$ cat src/rtl/seven_seg.sv
// Combinational BCD/hex to seven-segment decoder, plus blanking, a blink timer and a sticky invalid-digit flag.
// Optional build macro SEVENSEG_HEX_EN: decode 10-15 as hex glyphs A b C d E F; digit_err is then tied to 0.
`timescale 1ns/1ps

module seven_seg #(
    parameter int unsigned BLINK_DIV = 25_000_000,
    parameter int unsigned CNT_W     = 32
) (
    input  logic       clk,
    input  logic       reset,
    input  logic [3:0] num,
    input  logic       blank,
    input  logic       blink_en,
    output logic [6:0] display,
    output logic       digit_err
);

    localparam logic [CNT_W-1:0] CNT_LAST = CNT_W'(BLINK_DIV - 1);

    logic [6:0]       seg;
    logic [CNT_W-1:0] cnt;
    logic             phase;
    logic             seg_on;

    // An X/Z on num matches no case item and falls through to the blank default.
    always_comb begin
        seg = 7'b0000000;
        case (num)
            4'd0:    seg = 7'b1111110;
            4'd1:    seg = 7'b0110000;
            4'd2:    seg = 7'b1101101;
            4'd3:    seg = 7'b1111001;
            4'd4:    seg = 7'b0110011;
            4'd5:    seg = 7'b1011011;
            4'd6:    seg = 7'b1011111;
            4'd7:    seg = 7'b1110000;
            4'd8:    seg = 7'b1111111;
            4'd9:    seg = 7'b1110011;
`ifdef SEVENSEG_HEX_EN
            4'd10:   seg = 7'b1110111;
            4'd11:   seg = 7'b0011111;
            4'd12:   seg = 7'b1001110;
            4'd13:   seg = 7'b0111101;
            4'd14:   seg = 7'b1001111;
            4'd15:   seg = 7'b1000111;
`endif
            default: seg = 7'b0000000;
        endcase
    end

    assign seg_on  = ~blank & (phase | ~blink_en);
    assign display = seg & {7{seg_on}};

    // Holding at cnt = 0 / phase = 1 while disabled makes every blink run start lit.
    always_ff @(posedge clk or negedge reset) begin
        if (!reset) begin
            cnt   <= '0;
            phase <= 1'b1;
        end else if (!blink_en) begin
            cnt   <= '0;
            phase <= 1'b1;
        end else if (cnt == CNT_LAST) begin
            cnt   <= '0;
            phase <= ~phase;
        end else begin
            cnt   <= cnt + CNT_W'(1);
        end
    end

`ifdef SEVENSEG_HEX_EN
    assign digit_err = 1'b0;
`else
    logic err_flag;

    always_ff @(posedge clk or negedge reset) begin
        if (!reset) begin
            err_flag <= 1'b0;
        end else if (num > 4'd9) begin
            err_flag <= 1'b1;
        end
    end

    assign digit_err = err_flag;
`endif

endmodule

$ cat config.mk
export PLATFORM = ihp-sg13g2
export DESIGN_NAME = seven_seg
export DESIGN_NICKNAME = d
export VERILOG_FILES = /design/src/rtl/seven_seg.sv
export SDC_FILE = /design/constraint.sdc
export NUM_CORES = 1
export LEC_CHECK = 0
export BUFFER_PORTS_ARGS = -buffer_cell sg13g2_buf_2
export CAP_MARGIN = 20
export CORE_MARGIN = 20
export CORE_UTILIZATION = 58
export DETAILED_ROUTE_END_ITERATION = 7
export PLACE_DENSITY = 0.88
export SYNTH_ARGS = -nofsm -noshare
export SYNTH_HDL_FRONTEND = slang
export SYNTH_SLANG_ARGS = --single-unit
export TNS_END_PERCENT = 10
$ cat constraint.sdc
create_clock -name clk -period 1.4 [get_ports clk]
set_input_delay 0.21 -clock clk [delete_from_list [all_inputs] [get_ports clk]]
set_output_delay 0.21 -clock clk [all_outputs]
set_load 0.005 [all_outputs]
==> results.cfg, run 1 <==
[timing]
maxSlewViolCount = 0
worstMarginPinSlew_ns = 0.302
rsz0062_at_grt = false
setup_viol = 0
period_minus_slack_ns = 1.30
fin_worst_skew_ns = 0.00942
hold_viol_final = 0
slew_headroom_pct = 88.0
fin_tns_setup_ns = 0
fmax_mhz = 767
drv_fanout = 0
timing.final.crit_share_pct = 93.1

[logic_synthesis]
synth_area_sq_um = 3930
yosysSeqAreaShare_pct = 42.4
syn_inst = 243
synth-warning-count = 1
synth_cell_types = 32
synth_fp_nets = 251
synth_seq_cells = 34
ys.flop_type = dfrbpq_1
avgSynthCellArea_sq_um = 16.2

[routing]
totalWireLength_um = 6880
drt_pass1_iterations = 4
drc_errors = 0
vias_per_cell = 6.77
via_count = 1976
drt_iter0_drc = 97
drtAntennaViolNets = 0
routedWlPerCell_um = 23.6

[finish]
nNetsFinal = 296
drive_gt1_share_pct = 12.0
regArea_sq_um = 1670
fillers = 340
antennaDiodeCount = 0
areaGrowthSynthToFinish_pct = 8.36
layout.cells.most_common = dfrbpq_1
final_cell_mix = dfrbpq_1 (34), buf_1 (30), nor2_1 (24)
multiInputGateArea_sq_um = 2000
post-route-util_pct = 65.4

[worst_setup_path]
reg2regPathDepth = 5
startpoint = cnt[2]$_DFF_PN0_
reg2reg_from = cnt[2]$_DFF_PN0_
critPathCaptureType = flop
cp-start-kind = flop
path_max_fanout = 8
r2r_end = cnt[16]$_DFF_PN0_
crit_required_ns = 1.49
reg2reg_slack_ns = 0.1
arrival_ns = 1.40
crit_type = flop to flop

[clock_tree]
numCtsBuffers = 9
post-cts-setup-buffer-count = 0
root_buffer = buf_4
htreeDepth = 3
clkLatencyLatePin_ns = 0.23
ctsResizeCount = 0
path_clk_slew_ns = 0.05
cts_sinks = 34
ctsLongestPathBuffers = 2
holdBufCountCts = 0
cts_tree = built

[global_routing]
grt_pass1_vias = 1972
gr-total-overflow = 0
grt_use_total_pct = 6.73
antenna_found_initial = 0
grt_max_degree = 9
grt_pass1_wl_um = 11300

[placement]
portBuffers = 15
dp_hpwl_um = 5140
routabilityCongestion = 0.473

[run]
cap_violations = 0

[hold_path]
hold_class = input port to flop
hold_start = num[3]
holdPathStages = 2
min_to = digit_err$_DFFE_PN0N_

[floorplan]
pin_count = 16
die_w_um = 122
tapCellCount = 0
fp.dieArea_sq_um = 15000
fp-row-count = 21
initial_utilization_pct = 60.3
coreArea_sq_um = 6520
dieHeight_um = 122

[run_status]
outcome = completed

[pwr]
p_leak_uw = 0.157
vdd_ir_drop_max_mv = 4.31
power.density_nw_per_um2 = 444
worst max-delay path: stages, from the launching register on:
cell      delay [ns]
dfrbpq_1        0.22
and4_1          0.28
buf_1           0.14
nand4_1         0.20
or3_1           0.20
a221oi_1        0.13
cells in the mapped netlist, types with 2 or more instances:
master	number	area, sq um
and2_1	12	109
inv_1	10	54.4
buf_8	4	94.3
or3_1	8	102
or3_2	2	29.0
or2_1	3	27.2
and4_1	7	102
nor3_1	5	45.4
nor3_2	5	81.6
xor2_1	7	102
xnor2_1	4	58.1
a21o_1	2	25.4
dfrbpq_1	34	1670
a21oi_1	8	72.6
nand4_1	14	152
o21ai_1	16	145
nand2_1	16	116
a221oi_1	11	160
buf_2	2	18.1
a22oi_1	2	21.7
and3_1	4	50.8
mux2_1	8	145
nor2_1	24	174
nand3_1	12	109
buf_1	5	36.3
nor4_1	12	131
cells by family after synthesis:
logic type	count (synthesis)	synth area share, %
mux	8	3.69
flops	34	42.4
compound gates	39	10.8
simple gates	128	32.4
xor+xnor	11	4.06
buf+inv	23	6.69
area by class of cell:
class	count	share of cell area (%)
flip-flops and latches	34	39.1
repair buffers	47	8.73
clock inverters	6	0.767
multi-input cells	186	47.0
inverters	10	1.28
clock buffers	9	3.07
where the power goes:
group | internal, uW | switching (uW)
combinational | 31.6 | 52.8
clock | 248 | 238
sequential | 1310 | 4.57
total | 1590 | 295
worst max-delay path by stage:
stage / endpoint / slack, ns / depth (start not counted)
floorplan: cnt[26]$_DFF_PN0_ / 0.30 / 5
global placement: cnt[23]$_DFF_PN0_ / 0.09 / 6
detailed placement: cnt[23]$_DFF_PN0_ / 0.08 / 6
CTS: cnt[23]$_DFF_PN0_ / 0.07 / 6
global route: cnt[26]$_DFF_PN0_ / 0.03 / 5
finish: cnt[16]$_DFF_PN0_ / 0.1 / 5
routing by layer:
layer,routed length (um),share of wire (%),GRT usage [%],up-vias
Metal1,-,-,-,1017
Metal2,3510,51,17.7,898
Metal3,3070,45,10.1,59
Metal4,284,4.1,0,2
Metal5,18,0.26,0,-
flip-flops by register name, summed over array words and instances (netlist names):
name	flops
phase	1
digit_err	1
cnt	32
metrics by stage:
step | instances | setup WS, ns | instance area (sq um) | total power, uW | hold WS, ns
final | 292 | 0.0965 | 4260 | 1890 | 0.206
after global routing | 292 | 0.0263 | 4260 | 1950 | 0.188
after CTS | 292 | 0.0655 | 4260 | 1900 | 0.199
after detailed placement | 277 | 0.0805 | 4090 | 1420 | 0.277
after global placement | 277 | 0.0937 | 4090 | 1420 | 0.275
after floorplan | 243 | 0.295 | 3930 | 1370 | 0.273
(Power assumes the default switching activity.)
==> inputs of run 2 (changes only) <==
--- a/config.mk
+++ b/config.mk
@@ -7,10 +7,12 @@
 export LEC_CHECK = 0
 export BUFFER_PORTS_ARGS = -buffer_cell sg13g2_buf_2
 export CAP_MARGIN = 20
+export CELL_PAD_IN_SITES_DETAIL_PLACEMENT = 1
+export CELL_PAD_IN_SITES_GLOBAL_PLACEMENT = 1
 export CORE_MARGIN = 20
-export CORE_UTILIZATION = 58
+export CORE_UTILIZATION = 49
 export DETAILED_ROUTE_END_ITERATION = 7
-export PLACE_DENSITY = 0.88
+export PLACE_DENSITY = 0.91
 export SYNTH_ARGS = -nofsm -noshare
 export SYNTH_HDL_FRONTEND = slang
 export SYNTH_SLANG_ARGS = --single-unit
==> run 2 against run 1 <==
  * Sequential power barely moved
  * Sequential share of layout area did not move
  * Power barely moved
  * Sequential cell count did not move
  * Cell area did not move
  * Die area rose by 12%
  * Critical path depth did not move
  * Largest power group unchanged
  * Non-clock buffer count fell by 1
==> results.cfg, run 2 (synthesized netlist as in run 1, its figures left out) <==
[finish]
fillers = 528
antennaDiodeCount = 0
areaGrowthSynthToFinish_pct = 8.36
layout.cells.most_common = dfrbpq_1
regMostFlops = cnt
largest_register_ffs = 32
drive_gt1_share_pct = 13.4
nNetsFinal = 295
final_cell_mix = dfrbpq_1 (34), buf_1 (26), nor2_1 (24)

[timing]
fin_worst_skew_ns = 0.00541
fin_hold_ws_ns = 0.199
slew_headroom_pct = 89.2
setup_viol = 0
worstMarginPinSlew_ns = 0.271
fin_tns_setup_ns = 0
hold_viol_final = 0
maxSlewViolCount = 0
rsz0062_at_grt = false
drv_fanout = 0
period_minus_slack_ns = 1.32
timing.final.crit_share_pct = 94.6
fmax_mhz = 755

[routing]
drt_pass1_iterations = 4
drt_iter0_drc = 116
totalWireLength_um = 7590
via_count = 1918
routedWlPerCell_um = 26.1
drc_errors = 0
drtAntennaViolNets = 0
vias_per_cell = 6.59

[hold_path]
min_to = digit_err$_DFFE_PN0N_
hold_class = input port to flop
hold_start = num[3]
holdPathStages = 2

[clock_tree]
post-cts-setup-buffer-count = 0
cts_sinks = 34
clkLatencyLatePin_ns = 0.23
htreeDepth = 3
cts_tree = built
holdBufCountCts = 0
path_clk_slew_ns = 0.04
ctsLongestPathBuffers = 2
root_buffer = buf_4
numCtsBuffers = 9
ctsResizeCount = 0

[pwr]
power.density_nw_per_um2 = 443
p_leak_uw = 0.183
vdd_ir_drop_max_mv = 2.70

[run]
cap_violations = 0

[worst_setup_path]
crit_slowest_cell = and4_2
r2r_end = cnt[20]$_DFF_PN0_
arrival_ns = 1.42
cp-start-kind = flop
path_cells = and4_2 > buf_1 > nand4_1 > or3_1 > a221oi_1
reg2reg_from = cnt[0]$_DFF_PN0_
crit_type = flop to flop
crit_required_ns = 1.49
max_stage_delay_ns = 0.28
reg2regPathDepth = 5
path_max_fanout = 8
critPathCaptureType = flop
reg2reg_slack_ns = 0.08

[floorplan]
pin_count = 16
initial_utilization_pct = 52.9
fp.dieArea_sq_um = 16800
coreArea_sq_um = 7420
fp-row-count = 22
tapCellCount = 0
die_w_um = 130
dieHeight_um = 130

[global_routing]
gr-total-overflow = 0
grt_max_degree = 9
grt_pass1_wl_um = 12400
antenna_found_initial = 0
grt_pass1_vias = 2025
grt_use_total_pct = 6.70

[placement]
dp_hpwl_um = 5890
routabilityCongestion = 0.463
portBuffers = 15

[run_status]
outcome = completed
run 2: final cells by class:
type	count	area (sq um)	area share (%)
clock buffers	9	131	3.07
inverters	10	54.4	1.28
multi-input cells	186	2000	47.1
flip-flops and latches	34	1670	39.1
repair buffers	46	370	8.69
clock inverters	6	32.7	0.767
run 2: layer usage:
layer	track usage, %	wire [um]	up-vias
Metal1	-	-	1017
Metal2	17.9	4370	872
Metal3	9.84	3090	29
Metal4	0.115	128	0
Metal5	0	0	-
run 2: how the worst max path moves through the flow:
stage / end / start / slack (ns) / cells after the start
6_report: cnt[20]$_DFF_PN0_ / cnt[0]$_DFF_PN0_ / 0.08 / 5
4_1_cts: cnt[20]$_DFF_PN0_ / cnt[11]$_DFF_PN0_ / 0.05 / 6
5_1_grt: cnt[21]$_DFF_PN0_ / cnt[7]$_DFF_PN0_ / 0.0002 / 5
3_5_place_dp: cnt[21]$_DFF_PN0_ / cnt[0]$_DFF_PN0_ / 0.07 / 5
2_1_floorplan: cnt[26]$_DFF_PN0_ / cnt[6]$_DFF_PN0_ / 0.30 / 5
3_3_place_gp: cnt[21]$_DFF_PN0_ / cnt[11]$_DFF_PN0_ / 0.11 / 6
run 2: critical path, delay by kind of cell, from the launching register on:
family                 cells  cell delay (ns)
AND/OR/NAND/NOR            3             0.64
flip-flops                 1             0.24
buffers and inverters      1             0.18
AO/OA/AOI/OAI              1             0.13
run 2: power breakdown:
part | switching [uW] | internal, uW
Combinational | 52.1 | 30.8
Sequential | 5.56 | 1310
Clock | 237 | 248
Total | 294 | 1590
run 2: through the flow:
step / total power [uW] / area [sq um] / setup slack, ns / cells / util (%)
detailed placement: 1420 / 4090 / 0.0659 / 276 / 55.1
global placement: 1420 / 4090 / 0.109 / 276 / 55.1
CTS: 1900 / 4250 / 0.0474 / 291 / 57.3
floorplan: 1370 / 3930 / 0.295 / 243 / -
finish: 1890 / 4260 / 0.0760 / 291 / 57.4
global route: 1950 / 4260 / 0.000175 / 291 / 57.4
